===== src/rtl/clock24_ctrl.sv =====
// clock24_ctrl -- run/set controller for the 24-hour BCD clock counter.
//
// In RUN it divides clk down to a one-cycle minute-advance enable (cnt_en).
// A mode press captures the counter time into edit registers, the inc
// button then edits hours (SET_HOUR) and minutes (SET_MIN), and a final
// mode press returns the edited time through a one-cycle load strobe.
//
// Ports:
//   clk                      single clock, rising edge
//   reset                    asynchronous, active-low
//   btn_mode, btn_inc        synchronised button levels
//   min1/min10/hour1/hour10  current counter time, BCD (in)
//   cnt_en                   one-cycle minute-advance enable (out)
//   load                     one-cycle parallel-load strobe (out)
//   ld_min1..ld_hour10       edit registers, BCD (out)
//   mode                     00 RUN, 01 SET_HOUR, 10 SET_MIN, 11 LOAD
//
// Build option: define CLOCK24_CTRL_AUTOREP_EN to enable auto-repeat of
// btn_inc (REP_DLY cycles until the first repeat, then every REP_PER).
module clock24_ctrl #(
   parameter int unsigned TICK_DIV = 60,
   parameter int unsigned REP_DLY  = 8,
   parameter int unsigned REP_PER  = 4
) (
   input  logic       clk,
   input  logic       reset,
   input  logic       btn_mode,
   input  logic       btn_inc,
   input  logic [3:0] min1,
   input  logic [2:0] min10,
   input  logic [3:0] hour1,
   input  logic [1:0] hour10,
   output logic       cnt_en,
   output logic       load,
   output logic [3:0] ld_min1,
   output logic [2:0] ld_min10,
   output logic [3:0] ld_hour1,
   output logic [1:0] ld_hour10,
   output logic [1:0] mode
);

   localparam int unsigned   PW        = (TICK_DIV > 1) ? $clog2(TICK_DIV) : 1;
   localparam logic [PW-1:0] PRESC_MAX = PW'(TICK_DIV - 1);

   typedef enum logic [1:0] {
      S_RUN      = 2'b00,
      S_SET_HOUR = 2'b01,
      S_SET_MIN  = 2'b10,
      S_LOAD     = 2'b11
   } state_t;

   state_t        state, state_nx;
   logic [PW-1:0] presc;
   logic          mode_q, inc_q;
   logic          mode_press, inc_press, inc_step;
   logic          capture, step_hour, step_min;
   logic [3:0]    e_min1, e_hour1, m_nx1, h_nx1;
   logic [2:0]    e_min10, m_nx10;
   logic [1:0]    e_hour10, h_nx10;

   // Elaboration-time sanity check of the timing parameters.
   if (TICK_DIV < 2 || REP_PER == 0 || REP_PER > REP_DLY) begin : g_param_check
      $error("clock24_ctrl: TICK_DIV must be >= 2 and 0 < REP_PER <= REP_DLY");
   end

   // Previous-sample registers reset to 1 so a button held through reset
   // does not register as a press.
   always_ff @(posedge clk or negedge reset) begin
      if (!reset) begin
         mode_q <= 1'b1;
         inc_q  <= 1'b1;
      end else begin
         mode_q <= btn_mode;
         inc_q  <= btn_inc;
      end
   end

   assign mode_press = btn_mode & ~mode_q;
   assign inc_press  = btn_inc  & ~inc_q;

`ifdef CLOCK24_CTRL_AUTOREP_EN
   localparam int unsigned RW = $clog2(REP_DLY + 1);

   logic [RW-1:0] rep_cnt;
   logic          rep_held, rep_fire;

   // rep_cnt counts held cycles after the initial press. Reloading it with
   // REP_DLY-REP_PER after a repeat makes later repeats REP_PER apart.
   // A mode press (state change) counts as "not held" and clears it.
   assign rep_held = btn_inc & inc_q & ~mode_press &
                     ((state == S_SET_HOUR) | (state == S_SET_MIN));
   assign rep_fire = rep_held & (rep_cnt == RW'(REP_DLY - 1));
   assign inc_step = inc_press | rep_fire;

   always_ff @(posedge clk or negedge reset) begin
      if (!reset)
         rep_cnt <= '0;
      else if (!rep_held)
         rep_cnt <= '0;
      else if (rep_fire)
         rep_cnt <= RW'(REP_DLY - REP_PER);
      else
         rep_cnt <= rep_cnt + RW'(1);
   end
`else
   assign inc_step = inc_press;
`endif

   always_ff @(posedge clk or negedge reset) begin
      if (!reset)
         state <= S_RUN;
      else
         state <= state_nx;
   end

   // Mode press takes priority over any increment in the same cycle.
   always_comb begin
      state_nx  = state;
      cnt_en    = 1'b0;
      load      = 1'b0;
      capture   = 1'b0;
      step_hour = 1'b0;
      step_min  = 1'b0;
      case (state)
         S_RUN: begin
            cnt_en = (presc == PRESC_MAX);
            if (mode_press) begin
               capture  = 1'b1;
               state_nx = S_SET_HOUR;
            end
         end
         S_SET_HOUR: begin
            if (mode_press)
               state_nx = S_SET_MIN;
            else if (inc_step)
               step_hour = 1'b1;
         end
         S_SET_MIN: begin
            if (mode_press)
               state_nx = S_LOAD;
            else if (inc_step)
               step_min = 1'b1;
         end
         S_LOAD: begin
            load     = 1'b1;
            state_nx = S_RUN;
         end
         default: state_nx = S_RUN;
      endcase
   end

   // Prescaler runs only while staying in RUN, so every RUN entry starts
   // from 0 and the first cnt_en comes TICK_DIV cycles later.
   always_ff @(posedge clk or negedge reset) begin
      if (!reset)
         presc <= '0;
      else if (state == S_RUN && state_nx == S_RUN)
         presc <= (presc == PRESC_MAX) ? '0 : presc + PW'(1);
      else
         presc <= '0;
   end

   // BCD increments: hours wrap 23->00, minutes wrap 59->00, no carry.
   always_comb begin
      h_nx1  = e_hour1 + 4'd1;
      h_nx10 = e_hour10;
      if (e_hour10 == 2'd2 && e_hour1 == 4'd3) begin
         h_nx1  = '0;
         h_nx10 = '0;
      end else if (e_hour1 == 4'd9) begin
         h_nx1  = '0;
         h_nx10 = e_hour10 + 2'd1;
      end
      m_nx1  = e_min1 + 4'd1;
      m_nx10 = e_min10;
      if (e_min1 == 4'd9) begin
         m_nx1  = '0;
         m_nx10 = (e_min10 == 3'd5) ? '0 : e_min10 + 3'd1;
      end
   end

   always_ff @(posedge clk or negedge reset) begin
      if (!reset) begin
         e_min1   <= '0;
         e_min10  <= '0;
         e_hour1  <= '0;
         e_hour10 <= '0;
      end else if (capture) begin
         e_min1   <= min1;
         e_min10  <= min10;
         e_hour1  <= hour1;
         e_hour10 <= hour10;
      end else if (step_hour) begin
         e_hour1  <= h_nx1;
         e_hour10 <= h_nx10;
      end else if (step_min) begin
         e_min1   <= m_nx1;
         e_min10  <= m_nx10;
      end
   end

   assign ld_min1   = e_min1;
   assign ld_min10  = e_min10;
   assign ld_hour1  = e_hour1;
   assign ld_hour10 = e_hour10;
   assign mode      = state;

endmodule


===== config.mk =====
export PLATFORM = ihp-sg13g2
export DESIGN_NAME = clock24_ctrl
export DESIGN_NICKNAME = d
export VERILOG_FILES = /design/src/rtl/clock24_ctrl.sv
export SDC_FILE = /design/constraint.sdc
export NUM_CORES = 1
export LEC_CHECK = 0
export ABC_AREA = 1
export BUFFER_PORTS_ARGS = -buffer_cell sg13g2_buf_4
export CELL_PAD_IN_SITES_DETAIL_PLACEMENT = 1
export CELL_PAD_IN_SITES_GLOBAL_PLACEMENT = 1
export CORE_MARGIN = 35
export CORE_UTILIZATION = 41
export CTS_CLUSTER_DIAMETER = 200
export DETAILED_ROUTE_END_ITERATION = 12
export PLACE_DENSITY = 0.81
export SYNTH_ARGS = -nofsm -noshare
export SYNTH_HDL_FRONTEND = slang
export SYNTH_SLANG_ARGS = --single-unit

===== constraint.sdc =====
create_clock -name clk -period 1.3 [get_ports clk]
set_input_delay 0.325 -clock clk [delete_from_list [all_inputs] [get_ports clk]]
set_output_delay 0.325 -clock clk [all_outputs]
set_load 0.02 [all_outputs]

===== ihp-sg13g2_excerpts/config.mk =====
# From ihp-sg13g2/config.mk (excerpt)
# The design's config.mk overrides what is set with ?=.
export DONT_USE_CELLS += \
sg13g2_lgcp_1 \
sg13g2_sighold \
sg13g2_slgcp_1 \
sg13g2_dfrbp_2
export MIN_ROUTING_LAYER    ?= Metal2
export MAX_ROUTING_LAYER    ?= Metal5

===== ihp-sg13g2_excerpts/tech.lef =====
# From ihp-sg13g2/lef/sg13g2_tech.lef (excerpt)
LAYER Metal2
  TYPE ROUTING ;
  DIRECTION VERTICAL ;
  PITCH 0.48 ;
  WIDTH 0.20 ;
END Metal2
LAYER Metal3
  TYPE ROUTING ;
  DIRECTION HORIZONTAL ;
  PITCH 0.42 ;
  WIDTH 0.20 ;
END Metal3
LAYER Metal4
  TYPE ROUTING ;
  DIRECTION VERTICAL ;
  PITCH 0.48 ;
  WIDTH 0.20 ;
END Metal4
LAYER Metal5
  TYPE ROUTING ;
  DIRECTION HORIZONTAL ;
  PITCH 0.42 ;
  WIDTH 0.20 ;
END Metal5
# From ihp-sg13g2/lef/sg13g2_stdcell.lef (excerpt)
SITE CoreSite
  CLASS CORE ;
  SIZE 0.48 BY 3.78 ;
END CoreSite

===== ihp-sg13g2_excerpts/setRC.tcl =====
# From ihp-sg13g2/setRC.tcl (excerpt)
# kohm/um and pF/um, for estimates until the routed wires are extracted.
set_layer_rc -layer Metal2 -resistance 2.53519E-03 -capacitance 1.69121E-04
set_layer_rc -layer Metal3 -resistance 1.54329E-03 -capacitance 1.82832E-04
set_layer_rc -layer Metal4 -resistance 6.31424E-04 -capacitance 1.66454E-04
set_layer_rc -layer Metal5 -resistance 6.84051E-04 -capacitance 8.57431E-05
set_wire_rc -signal -resistance 2.07259E-03 -capacitance 1.73072E-04
set_wire_rc -clock -resistance 2.48603E-03 -capacitance 1.44812E-04

===== ihp-sg13g2_excerpts/cells.lib =====
/* An excerpt, not the whole library; the values are those that the flow read. Cells: for some kinds
   of gate, the type with the most instances after synthesis of run 1. Some cells of the worst setup
   path after synthesis of run 1 are included. Some of that path's arcs have their delay table, with
   only the index points near the path's slews and loads. Other cells, attributes and tables are
   omitted. */
/* ihp-sg13g2/lib/sg13g2_stdcell_typ_1p20V_25C.lib */
library (sg13g2_stdcell_typ_1p20V_25C) {
  delay_model : table_lookup;
  capacitive_load_unit (1,pf);
  leakage_power_unit : "1pW";
  time_unit : "1ns";
  voltage_unit : "1V";
  nom_temperature : 25;
  nom_voltage : 1.2;
  operating_conditions (sg13g2_stdcell_typ_1p20V_25C) {
    process : 1;
    temperature : 25;
    voltage : 1.2;
  }
  lu_table_template (TIMING_DELAY_7x7ds1) {
    variable_1 : input_net_transition;
    variable_2 : total_output_net_capacitance;
  }
  cell (sg13g2_dfrbpq_1) {
    area : 48.9888;
    cell_leakage_power : 510.516;
    pin (Q) {
      direction : "output";
      function : "IQ";
      max_capacitance : 0.3;
      timing () {
        related_pin : "CLK";
        timing_sense : non_unate;
        timing_type : rising_edge;
        cell_rise (TIMING_DELAY_7x7ds1) {
          index_1 ("0.0186, 0.0966");
          index_2 ("0.001, 0.0234");
          values ( \
            "0.156312, 0.221556", \
            "0.193883, 0.259702" \
          );
        }
      }
    }
    pin (CLK) {
      direction : "input";
      capacitance : 0.00276968;
    }
    pin (D) {
      direction : "input";
      capacitance : 0.00141962;
    }
    pin (RESET_B) {
      direction : "input";
      capacitance : 0.00508666;
    }
    ff (IQ,IQN) {
      clear : "RESET_B'";
      clocked_on : "CLK";
      next_state : "D";
    }
  }
  cell (sg13g2_inv_1) {
    area : 5.4432;
    cell_leakage_power : 63.0032;
    pin (Y) {
      direction : "output";
      function : "!(A)";
      max_capacitance : 0.3;
      timing () {
        related_pin : "A";
        timing_sense : negative_unate;
        timing_type : combinational;
        cell_rise (TIMING_DELAY_7x7ds1) {
          index_1 ("0.0186, 0.0966, 0.174");
          index_2 ("0.001, 0.0234, 0.039");
          values ( \
            "0.0205647, 0.0848969, 0.128137", \
            "0.0398334, 0.127379, 0.172342", \
            "0.0494593, 0.16103, 0.211237" \
          );
        }
      }
    }
    pin (A) {
      direction : "input";
      capacitance : 0.00286745;
    }
  }
  cell (sg13g2_nand2_1) {
    area : 7.2576;
    cell_leakage_power : 81.2456;
    pin (Y) {
      direction : "output";
      function : "!(A*B)";
      max_capacitance : 0.3;
      timing () {
        related_pin : "A";
        timing_sense : negative_unate;
        timing_type : combinational;
        cell_fall (TIMING_DELAY_7x7ds1) {
          index_1 ("0.0186, 0.0966, 0.174");
          index_2 ("0.001, 0.0234");
          values ( \
            "0.0301493, 0.124142", \
            "0.0529312, 0.165599", \
            "0.0657727, 0.201198" \
          );
        }
      }
    }
    pin (A) {
      direction : "input";
      capacitance : 0.00288593;
    }
    pin (B) {
      direction : "input";
      capacitance : 0.00297812;
    }
  }
  cell (sg13g2_nand4_1) {
    area : 10.8864;
    pin (Y) {
      direction : "output";
      function : "!(A*B*C*D)";
      max_capacitance : 0.3;
      timing () {
        related_pin : "A";
        timing_sense : negative_unate;
        timing_type : combinational;
        cell_fall (TIMING_DELAY_7x7ds1) {
          index_1 ("0.0186, 0.0966");
          index_2 ("0.001, 0.0234, 0.039");
          values ( \
            "0.0571422, 0.23621, 0.358715", \
            "0.0832838, 0.269501, 0.392465" \
          );
        }
      }
    }
    pin (A) {
      direction : "input";
      capacitance : 0.00287103;
    }
    pin (B) {
      direction : "input";
      capacitance : 0.00301034;
    }
    pin (C) {
      direction : "input";
      capacitance : 0.00302907;
    }
    pin (D) {
      direction : "input";
      capacitance : 0.00299934;
    }
  }
  cell (sg13g2_nor2_1) {
    area : 7.2576;
    cell_leakage_power : 82.9235;
    pin (Y) {
      direction : "output";
      function : "!(A+B)";
      max_capacitance : 0.3;
    }
    pin (A) {
      direction : "input";
      capacitance : 0.00304068;
    }
    pin (B) {
      direction : "input";
      capacitance : 0.00291906;
    }
  }
  cell (sg13g2_nor4_1) {
    area : 10.8864;
    pin (Y) {
      direction : "output";
      function : "!(A+B+C+D)";
      max_capacitance : 0.3;
      timing () {
        related_pin : "D";
        timing_sense : negative_unate;
        timing_type : combinational;
        cell_rise (TIMING_DELAY_7x7ds1) {
          index_1 ("0.0186, 0.0966, 0.174");
          index_2 ("0.001, 0.0234");
          values ( \
            "0.0712824, 0.340684", \
            "0.0957404, 0.36616", \
            "0.114737, 0.393262" \
          );
        }
      }
    }
    pin (A) {
      direction : "input";
      capacitance : 0.00298675;
    }
    pin (B) {
      direction : "input";
      capacitance : 0.003003;
    }
    pin (C) {
      direction : "input";
      capacitance : 0.00297233;
    }
    pin (D) {
      direction : "input";
      capacitance : 0.00283259;
    }
  }
}

# Word-level counts from Yosys, hierarchy flattened
# Cells that the tools add are included.
[word_totals]
output_inout_bits = 17
in_bits = 17
regBits = 23
elab_cells = 69
[classes]
bitwise_logic = 4
add_sub_neg = 5
n_reduce_logical = 11
n_mux = 31
eq_ne = 10
[ops]
columns = ["operator", "n"]
rows = [
  ["$mux 4", 8],
  ["$mux 3", 5],
  ["$mux 2", 7],
  ["$mux 6", 2],
  ["$add 4x1->4 const B", 2],
  ["$eq 4x4->1 const B", 2],
  ["$mux 1", 8],
  ["$pmux 2 s4", 1],
  ["$add 6x1->6 const B", 1],
  ["$eq 2x2->1 const B", 3],
  ["$eq 6x6->1 const B", 1],
  ["$reduce_bool 2->1", 3],
  ["$eq 4x2->1 const B", 1],
  ["$logic_not 2->1", 2],
  ["$reduce_and 2->1", 2],
  ["$add 3x1->3 const B", 1],
  ["$eq 3x3->1 const B", 1],
  ["$reduce_and 3->1", 1],
  ["$reduce_bool 3->1", 1],
  ["$add 2x1->2 const B", 1],
  ["$and 1x1->1", 2],
  ["$eq 2x1->1 const B", 1],
  ["$logic_and 1x1->1", 2],
  ["$ne 2x2->1 const B", 1],
  ["$not 1->1", 2],
]

# Longest topological paths before layout
# Gate-level depths: netlist of run 1.
[depth]
word_depth = 8
mapped_depth = 9

# Worst setup path after synthesis of run 1
# Ideal clock, no wire load.
[synth_timing]
kind = "register to output"
startpoint = "register presc[0]"
endpoint = "output port cnt_en"
t_arrival_ps = 766
path_stages_with_launch = 5
t_required_ps = 975
setup_slack_ps = 209
cell_sequence = "dfrbpq_1 > nand2_1 > inv_1 > nand4_1 > nor4_1"
[synth_via]
elab_chain_cells = 2
[synth_lines]
columns = ["element", "line_no", "rtl"]
rows = [
  ["from (decl)", "53", "logic [PW-1:0] presc;"],
  ["from (signal assigned)", "158", "presc <= (presc == PRESC_MAX) ? '0 : presc + PW'(1);"],
  ["$eq 6x6->1", "126", "cnt_en = (presc == PRESC_MAX);"],
  ["$mux 1", "124", "case (state)"],
  ["to (decl)", "33", "output logic cnt_en,"],
]
# No other way between the ends.

# Worst setup path after layout of run 1
# Ends and elaborated chain as after synthesis.

# Cells and area after synthesis of run 1, for the excerpt's cell types
[synth_cell_usage]
columns = ["lib_cell", "n", "total_area_um2"]
rows = [
  ["nand2_1", 41, 297.6],
  ["dfrbpq_1", 23, 1126.7],
  ["inv_1", 19, 103.4],
  ["nor2_1", 16, 116.1],
  ["nand4_1", 3, 32.7],
  ["nor4_1", 1, 10.9],
  ["other types (18)", 66, 703.9],
  ["total", 169, 2391.3],
]

# Worst setup path after synthesis of run 1, arc by arc
# Ideal clock, no wire load.
[synth_path_start]
kind = "register to output"
launch_clock_arrival_ns = 0.0000
[synth_path_arcs]
columns = ["lib_cell", "arc", "edge_in_out", "input_transition_ns", "fanout", "load_cap_pF", "arc_delay_ns", "t_out_ns"]
rows = [
  ["dfrbpq_1", "CLK->Q", "rise->rise", 0.0000, 3, 0.0090, 0.1705, 0.1705],
  ["nand2_1", "A->Y", "rise->fall", 0.0477, 2, 0.0057, 0.0596, 0.2301],
  ["inv_1", "A->Y", "fall->rise", 0.0492, 4, 0.0119, 0.0640, 0.2941],
  ["nand4_1", "A->Y", "rise->fall", 0.0609, 3, 0.0087, 0.1343, 0.4284],
  ["nor4_1", "D->Y", "fall->rise", 0.1354, 1, 0.0200, 0.3381, 0.7665],
]
[synth_capture]
t_arrival_ns = 0.7665
t_required_ns = 0.9750
setup_slack_ns = 0.2085

==> results of run 1 <==
-- state kept, by name (all words and copies together) (netlist names) --
signal     cells
presc          6
ld_hour1       4
ld_min1        4
ld_min10       3
ld_hour10      2
mode           2
inc_q          1
mode_q         1
-- worst register-to-register path, stage by stage (launching register included) --
cell and delay (ps):
dfrbpq_1 270, inv_4 50, nor2_1 100, nand3_1 170, nand2_2 110, nor2b_1 160, nand2_1 70, nand2_1 40
-- cell families (layout without fill, tap and decap cells) --
kind of cell              Yosys count  in the layout  share of synthesized area, %
AOI/OAI and AO/OA                  17             17                          6.52
xor gates and xnor gates           10             10                          6.07
buffers and inverters              25             78                          7.59
DFF                                23             23                          47.1
and+or+nand+nor                    94             94                          32.7
-- worst max-delay path by stage --
stage	start	end	slack (ps)	depth (start not counted)
floorplan	presc[0]	cnt_en	210	4
global placement	btn_mode	ld_min10[0]	130	10
detailed placement	btn_mode	ld_min10[2]	60	10
CTS	presc[0]	cnt_en	5	5
global route	presc[0]	cnt_en	-40	5
finish	presc[0]	cnt_en	30	5
-- power by group through the flow --
| stage | clock network, uW | logic [uW] | registers (uW) |
|---|---|---|---|
| floorplan | 0 | 542 | 1590 |
| global placement | 0 | 1060 | 1520 |
| detailed placement | 0 | 1090 | 1530 |
| CTS | 315 | 1100 | 1520 |
| global route | 341 | 1220 | 1560 |
| finish | 312 | 1110 | 1520 |
-- area by class of cell --
class                   count  area share [%]
clock buffers               5            2.38
flip-flops and latches     23            37.0
clock inverters             1           0.178
repair buffers             49            19.6
multi-input cells         121            36.0
inverters                  23            4.88
-- cell usage after synthesis, drive strengths merged --
cell type | count | area share, %
nand2b | 3 | 1.1
nand2 | 45 | 14
buf | 2 | 1.6
o21ai | 8 | 3.0
a22oi | 1 | 0.45
nand3b | 1 | 0.53
dfrbpq | 23 | 47
a21oi | 8 | 3.0
nor3 | 6 | 2.6
xnor2 | 6 | 3.6
nand3 | 12 | 4.6
xor2 | 4 | 2.4
nor2b | 5 | 2.0
nand4 | 3 | 1.4
nor2 | 18 | 5.8
inv | 23 | 6.0
nor4 | 1 | 0.46
-- metrics by stage --
step | worst slack (ps) | util [%] | setup TNS, ps
after floorplan | 209 | - | 0
after global placement | 132 | 52.6 | 0
after detailed placement | 56.5 | 52.6 | 0
after CTS | 4.51 | 54.4 | 0
after global routing | -39.4 | 55.7 | -39.4
final | 31.2 | 55.7 | 0
-- timing repair --
action / CTS / global route
setup endpoints to repair: 1 / 1
resized for setup: 1 / 5
pin swaps: 0 / 1
setup buffers: 1 / 8
-- per-layer routing --
metal   up-vias  routed length (um)  part of all wire [%]  track usage, %
Metal5        -                   0                     0               0
Metal4        0                  33                  0.56               0
Metal3        8                2620                    45            6.00
Metal2      563                3220                    55            8.95
Metal1      660                   -                     -               -
==> flow_summary.toml, run 1 <==
[synthesis]
netlist_area_sq_um = 2390
synth_seq_cells = 23
yosysUniqueCellTypes = 24
avgSynthCellArea_sq_um = 14.2
ys_warn_count = 1
synthCells = 169
syn_nets = 186
synth_sequential_area_ratio_pct = 47.1

[placement]
dp.cells = 207
portBuffers = 33
gp_congestion = 0.507
placed_cell_area_sq_um = 2880
dp_hpwl_um = 4660

[die]
core-area_sq_um = 5480
initial_core_util_pct = 43.6
fp.dieW_um = 146
tap-cell-count = 0
die_h_um = 146
ios = 34
row_count = 19
fp.dieArea_sq_um = 21400

[clocking]
cts_buffer_depth = 2
cts-root-buf = "buf_4"
cts_sinks = 23
ctsHtreeMaxLevel = 2
ctsHoldBuffers = 0
clk_latency_ps = 190
clk_pin_slew_ps = 50
cts_tree = "built"
numCtsBuffers = 5

[min_path]
hold_path_depth = 2
hp-class = "in -> reg"
min_to = "inc_q"
hold_path.startpoint = "btn_inc"

[routing]
firstDrtPassIters = 4
vias = 1231
wire_per_inst_um = 26.4
drc = 0
avgViaCountPerCell = 5.55
drtIter0Drc = 42
ant_nets = 0
wl_um = 5870

[pwr]
pwr-share-clk_pct = 10.6
powerDensity_nw_per_um2 = 964
switching_power_uw = 966
finalPower_uw = 2940
cellInternalPower_uw = 1980
p_leak_uw = 0.145
netSwitchingFraction_pct = 32.8
pwr-share-comb_pct = 37.6
ir_drop_mv = 5.47
seqPwrFrac_pct = 51.8

[sta]
drv_fanout = 0
tightest_slew_ps = 221
slew_violations = 0
slew-limit-headroom_pct = 91.2
grt_setup_unrepaired = "yes"
fin_crit_sh_pct = 97.6
clock_skew_ps = 3.08
setup_viol = 0
max_freq_mhz = 788
period_needed_ps = 1270
timing_hold_violations_final = 0
holdWs_ps = 251

[worst_setup_path]
r2r_cells = 7
cp-end-kind = "output pin"
crit_chain = "nand2_2, inv_4, nand4_1, nor4_2, buf_4"
start_kind = "flip-flop"
r2r_end = "ld_hour10[1]"
rr_startpoint = "mode[0]"
cp_data_arrival_time_ps = 940
cp.required_ps = 980
crit_family = "simple AND/OR/NAND/NOR gates"
max_stage_delay_ps = 210
r2r_slack_ps = 230
worst-path-buf-inv = 2
critPathMaxFanout = 3
cp_slowest_cell = "dfrbpq_2"
critical_path_class = "reg -> out"

[grt]
antenna_found_initial = 0
grt_pass1_wl_um = 8960
grt_util_all_layers_pct = 3.66
grt_max_degree = 9
grt-ovfl-total = 0
grt_pass1_vias = 1359

[cells_and_area]
stdcell_area_sq_um = 3050
layout-drive-gt1-share_pct = 25.2
multi_input_area_sq_um = 1100
final_common_cell = "nand2_1"
fin_cells = 222
final_cell_mix = "nand2_1 (40), buf_4 (38), dfrbpq_1 (21)"
area_growth_pct = 27.6
finalNetCount = 240
regArea_sq_um = 1130
fillers = 406
diodes = 0

[run]
drv_cap = 0

[outcome]
status = "finished, final reports clean"
No activity file was read; power rests on OpenSTA's default activity.
==> run 2, diff against run 1 <==
--- a/config.mk
+++ b/config.mk
@@ -15,4 +15,5 @@
 export DETAILED_ROUTE_END_ITERATION = 12
 export PLACE_DENSITY = 0.81
+export SKIP_CTS_REPAIR_TIMING = 1
 export SYNTH_ARGS = -nofsm -noshare
 export SYNTH_HDL_FRONTEND = slang
==> constraint.sdc (replaced) <==
create_clock -name clk -period 1.3 [get_ports clk]
set_input_delay 0.325 -clock clk [delete_from_list [all_inputs] [get_ports clk]]
set_output_delay 0.325 -clock clk [all_outputs]
set_load 0.01 [all_outputs]
==> run 2 against run 1 <==
Compared with the run above: count of clock-buffer cells in the layout is the same; first-iteration DRC count up 9.5%; clock power shrank 3%; maximum frequency decreased by 0.96%; die area unchanged; routed wire length grew 1.8%; setup slack got worse by 12 ps; global-route usage increased by 0.091 points; largest cell class unchanged.
==> flow_summary.toml, run 2 (synthesized netlist as in run 1, its figures left out) <==
[sta]
drv_fanout = 0
fin_crit_sh_pct = 98.5
slew_violations = 0
holdWs_ps = 259
clock_skew_ps = 4.63
tightest_slew_ps = 224
period_needed_ps = 1280
max_freq_mhz = 781
setup_viol = 0
timing_hold_violations_final = 0
slew-limit-headroom_pct = 91.1
grt_setup_unrepaired = "yes"

[cells_and_area]
layout-drive-gt1-share_pct = 25.8
area_growth_pct = 26.1
diodes = 0
largest-register = "presc"
fillers = 398
stdcell_area_sq_um = 3020
multi_input_area_sq_um = 1100
largest_reg_flops = 6
final_cell_mix = "nand2_1 (40), buf_4 (38), dfrbpq_1 (21)"
finalNetCount = 235
fin_util_pct = 55.0
fin_cells = 217
final_common_cell = "nand2_1"
regArea_sq_um = 1130

[clocking]
clk_pin_slew_ps = 50
numCtsBuffers = 5
cts_tree = "built"
cts_sinks = 23
cts-root-buf = "buf_4"
ctsHtreeMaxLevel = 2
cts_buffer_depth = 2
clk_latency_ps = 190

[worst_setup_path]
cp-end-kind = "output pin"
crit_family = "simple AND/OR/NAND/NOR gates"
start_kind = "flip-flop"
cp_data_arrival_time_ps = 960
critPathMaxFanout = 4
critical_path_class = "reg -> out"
max_stage_delay_ps = 200
cp.required_ps = 980
cp_slowest_cell = "dfrbpq_2"
crit_chain = "nand2_2, inv_4, nand4_1, nor4_2, buf_4"
worst-path-buf-inv = 2

[pwr]
pwr-share-clk_pct = 10.6
cellInternalPower_uw = 1960
ir_drop_mv = 10.5
switching_power_uw = 882
netSwitchingFraction_pct = 31.0
seqPwrFrac_pct = 53.9
powerDensity_nw_per_um2 = 943
pwr-share-comb_pct = 35.5
p_leak_uw = 0.147

[grt]
antenna_found_initial = 0
use_metal3_pct = 5.79
grt_pass1_vias = 1339
grt_max_degree = 9
grt_util_all_layers_pct = 3.75
grt_pass1_wl_um = 9140
use_metal2_pct = 9.62
grtUsagemetal4_pct = 0
top_usage_layer = "Metal2"
grt-ovfl-total = 0

[routing]
vias = 1221
wl_um = 5970
drc = 0
avgViaCountPerCell = 5.63
drtIter0Drc = 46
ant_nets = 0
wire_per_inst_um = 27.5
firstDrtPassIters = 4

[run]
drv_cap = 0

[die]
die_h_um = 146
initial_core_util_pct = 43.6
fp.dieW_um = 146
core-area_sq_um = 5480
row_count = 19
ios = 34
tap-cell-count = 0
fp.dieArea_sq_um = 21400

[outcome]
status = "finished, final reports clean"

[placement]
placed_cell_area_sq_um = 2880
portBuffers = 33
gp_congestion = 0.507
dp_hpwl_um = 4910
dp.cells = 207

[min_path]
hp-class = "in -> reg"
run 2: changes by cell type in the layout (fill, tap and decap cells not counted):
cell	change
buf_1	-5
run 2: worst reg2reg max path, delay by kind of cell (launching register included):
family                 cells  stage delay, ps
buffers and inverters      2             140
and+or+nand+nor            6             570
DFF                        1             250
run 2: power groups by stage:
stage               Combinational (uW)  Clock (uW)  Sequential [uW]
CTS                               1020         313             1520
finish                            1010         302             1530
global route                      1120         336             1560
floorplan                          539           0             1510
detailed placement                1020           0             1540
global placement                   979           0             1520
run 2: routing by layer:
metal	part of all wire, %	vias up	wire [um]
Metal4	0.39	0	23
Metal2	56	563	3350
Metal3	44	6	2600
Metal5	0	-	0
Metal1	-	652	-
run 2: layout make-up:
| type | count | area share (%) |
|---|---|---|
| Clock buffer | 5 | 2.41 |
| Clock inverter | 1 | 0.181 |
| Inverter | 23 | 4.93 |
| Multi-Input combinational cell | 121 | 36.4 |
| Sequential cell | 23 | 37.5 |
| Timing Repair Buffer | 44 | 18.6 |
run 2: worst paths after layout:
check	startpoint	end	slack, ps	cells after the start
max in group asynchronous	reset	mode[0]	660	2
min in group asynchronous	reset	ld_hour1[0]	350	1
min reg2reg	presc[0]	presc[0]	270	1
max	presc[0]	cnt_en	20	5
min	btn_inc	inc_q	260	2
max reg2reg	mode[0]	ld_min10[1]	220	8
run 2: stage by stage:
stage,setup slack (ps),TNS [ps],total power [uW]
3_5_place_dp,46.3,0,2560
5_1_grt,-66.3,-66.3,3020
6_report,18.9,0,2840
4_1_cts,-100,-100,2860
2_1_floorplan,291,0,2050
3_3_place_gp,135,0,2500
==> run 3, diff against run 2 <==
ABC_AREA = 0   (was 1)
CORE_UTILIZATION = 43   (was 41)
PLACE_DENSITY = 0.82   (was 0.81)
==> run 3 against run 2 <==
Compared with the run above: power shrank 2.6%; sequential share of layout area down 0.92 points; critical path depth decreased by 1; final area rose by 2.3%; first-iteration DRC count rose by 52%; maximum frequency is 4.8% higher; flip-flop and latch count did not move; clock skew shrank 1.0 ps; clock power is essentially flat; sequential power hardly changed; synthesized area increased by 5.3%; setup slack better by 59 ps.
==> flow_summary.toml, run 3 <==
[outcome]
status = "finished, final reports clean"

[worst_setup_path]
cp.required_ps = 980
critPathMaxFanout = 8
cp_data_arrival_time_ps = 900
cp-end-kind = "output pin"
cp_slowest_cell = "dfrbpq_1"
crit_family = "simple AND/OR/NAND/NOR gates"
worst-path-buf-inv = 1
max_stage_delay_ps = 250
crit_chain = "nor2_2, nand4_1, nor2_1, buf_4"
start_kind = "flip-flop"
critical_path_class = "reg -> out"

[sta]
fin_crit_sh_pct = 94.0
slew_violations = 0
timing_hold_violations_final = 0
tightest_slew_ps = 232
worst_slack_ps = 77.9
max_freq_mhz = 818
slew-limit-headroom_pct = 90.8
setup_viol = 0
period_needed_ps = 1220
holdWs_ps = 261
clock_skew_ps = 3.59
drv_fanout = 0

[routing]
wire_per_inst_um = 29.4
wl_metal4_um = 96
wl_metal2_um = 3510
drtIter0Drc = 70
wl_metal3_um = 2430
wl_um = 6060
drc = 0
highest_layer = "Metal5"
firstDrtPassIters = 4
avgViaCountPerCell = 6.43
vias = 1324
ant_nets = 0

[synthesis]
netlist_area_sq_um = 2520
synth_sequential_area_ratio_pct = 44.7
synth_seq_cells = 23
ys_warn_count = 1
avgSynthCellArea_sq_um = 15.9
synth_top_cells_by_area = "dfrbpq_1 (45%), o21ai_1 (5.4%), a21oi_1 (4.3%)"
yosys.area.top_type = "dfrbpq_1"
syn_nets = 175
yosys-top-cells-count = "dfrbpq_1 (23), o21ai_1 (15), a21oi_1 (12), inv_1 (11), nand2_1 (11)"
yosys_most_used_dff = "dfrbpq_1"
synthCells = 158
synth.most_common_cell = "dfrbpq_1"
yosysUniqueCellTypes = 31
yosysTopAreaCellShare_pct = 44.7

[clocking]
numCtsBuffers = 5
ctsHtreeMaxLevel = 2
cts_sinks = 23
clk_latency_ps = 190
clk_pin_slew_ps = 40
cts-root-buf = "buf_4"
cts_tree = "built"
cts_buffer_depth = 2

[grt]
grt_max_degree = 9
grt-ovfl-total = 0
grt_util_all_layers_pct = 3.77
grt_pass1_vias = 1393
antenna_found_initial = 0
grt_pass1_wl_um = 9250

[min_path]
hp-class = "in -> reg"

[pwr]
finalPower_uw = 2770
p_leak_uw = 0.147
powerDensity_nw_per_um2 = 898
ir_drop_mv = 6.52

[cells_and_area]
largest-register = "presc"
fin_util_pct = 56.3
fillers = 379
final_common_cell = "buf_4"
layout-drive-gt1-share_pct = 23.3
largest_reg_flops = 6
stdcell_area_sq_um = 3090
finalNetCount = 224
final_cell_mix = "buf_4 (38), dfrbpq_1 (22), o21ai_1 (15)"
area_growth_pct = 22.6
diodes = 0

[die]
die_h_um = 147
tap-cell-count = 0
fp.dieArea_sq_um = 21500
core-area_sq_um = 5480
ios = 34
fp.dieW_um = 147
row_count = 19
initial_core_util_pct = 45.9

[placement]
dp_hpwl_um = 4930
placed_cell_area_sq_um = 2970
gp_congestion = 0.496
portBuffers = 33
pre_cts_slack_ps = 60.9

[run]
drv_cap = 0
==> run 3: cell types whose count changed after synthesis, sizes merged, moves of 3 or more <==
| cell | delta |
|---|---|
| a21oi | +4 |
| and2 | +5 |
| and3 | +6 |
| inv | -12 |
| mux2 | +5 |
| nand2 | -33 |
| nand3 | -7 |
| nand3b | +6 |
| nand4 | +6 |
| nor2 | -6 |
| o21ai | +7 |
| xnor2 | -3 |
| xor2 | -3 |
==> run 3: final cells by class <==
cell class / count / area [sq um] / area share (%)
clock buffers: 5 / 72.6 / 2.35
clock inverters: 1 / 5.44 / 0.176
inverters: 11 / 59.9 / 1.94
multi-input cells: 120 / 1250 / 40.4
flip-flops and latches: 23 / 1130 / 36.6
repair buffers: 46 / 573 / 18.6
==> run 3: cell families after synthesis <==
family	after synthesis	share of synthesized area, %
simple gates	78	30.9
buf+inv	15	5.76
xor+xnor	4	2.31
compound gates	33	12.6
mux	5	3.67
flops	23	44.7
==> run 3: where the power goes <==
group          internal, uW  switching [uW]
logic                   522             446
clock network           144             156
registers              1290             218
total                  1950             819
==> run 3: metrics by stage <==
stage | std cells | setup TNS, ps
after global placement | 195 | 0
after global routing | 206 | -0.838
after floorplan | 158 | 0
after detailed placement | 195 | 0
final | 206 | 0
after CTS | 201 | -28.7
==> run 3: path summary, 6_finish.rpt <==
| check | startpoint | endpoint | slack (ps) | depth (start not counted) |
|---|---|---|---|---|
| worst max-delay path | mode[1] | cnt_en | 80 | 4 |
| worst min-delay path | btn_inc | inc_q | 260 | 2 |
| worst max register to register | mode[1] | ld_hour1[3] | 110 | 6 |
| worst min register to register | presc[0] | presc[0] | 310 | 1 |
| max in group asynchronous | reset | presc[0] | 690 | 2 |
| min in group asynchronous | reset | ld_min10[0] | 310 | 1 |
==> run 3: per-layer routing <==
layer | GRT usage (%) | vias up
Metal3 | 5.70 | 30
Metal4 | 0 | 6
Metal1 | - | 678
Metal2 | 9.78 | 610
Metal5 | 0 | -
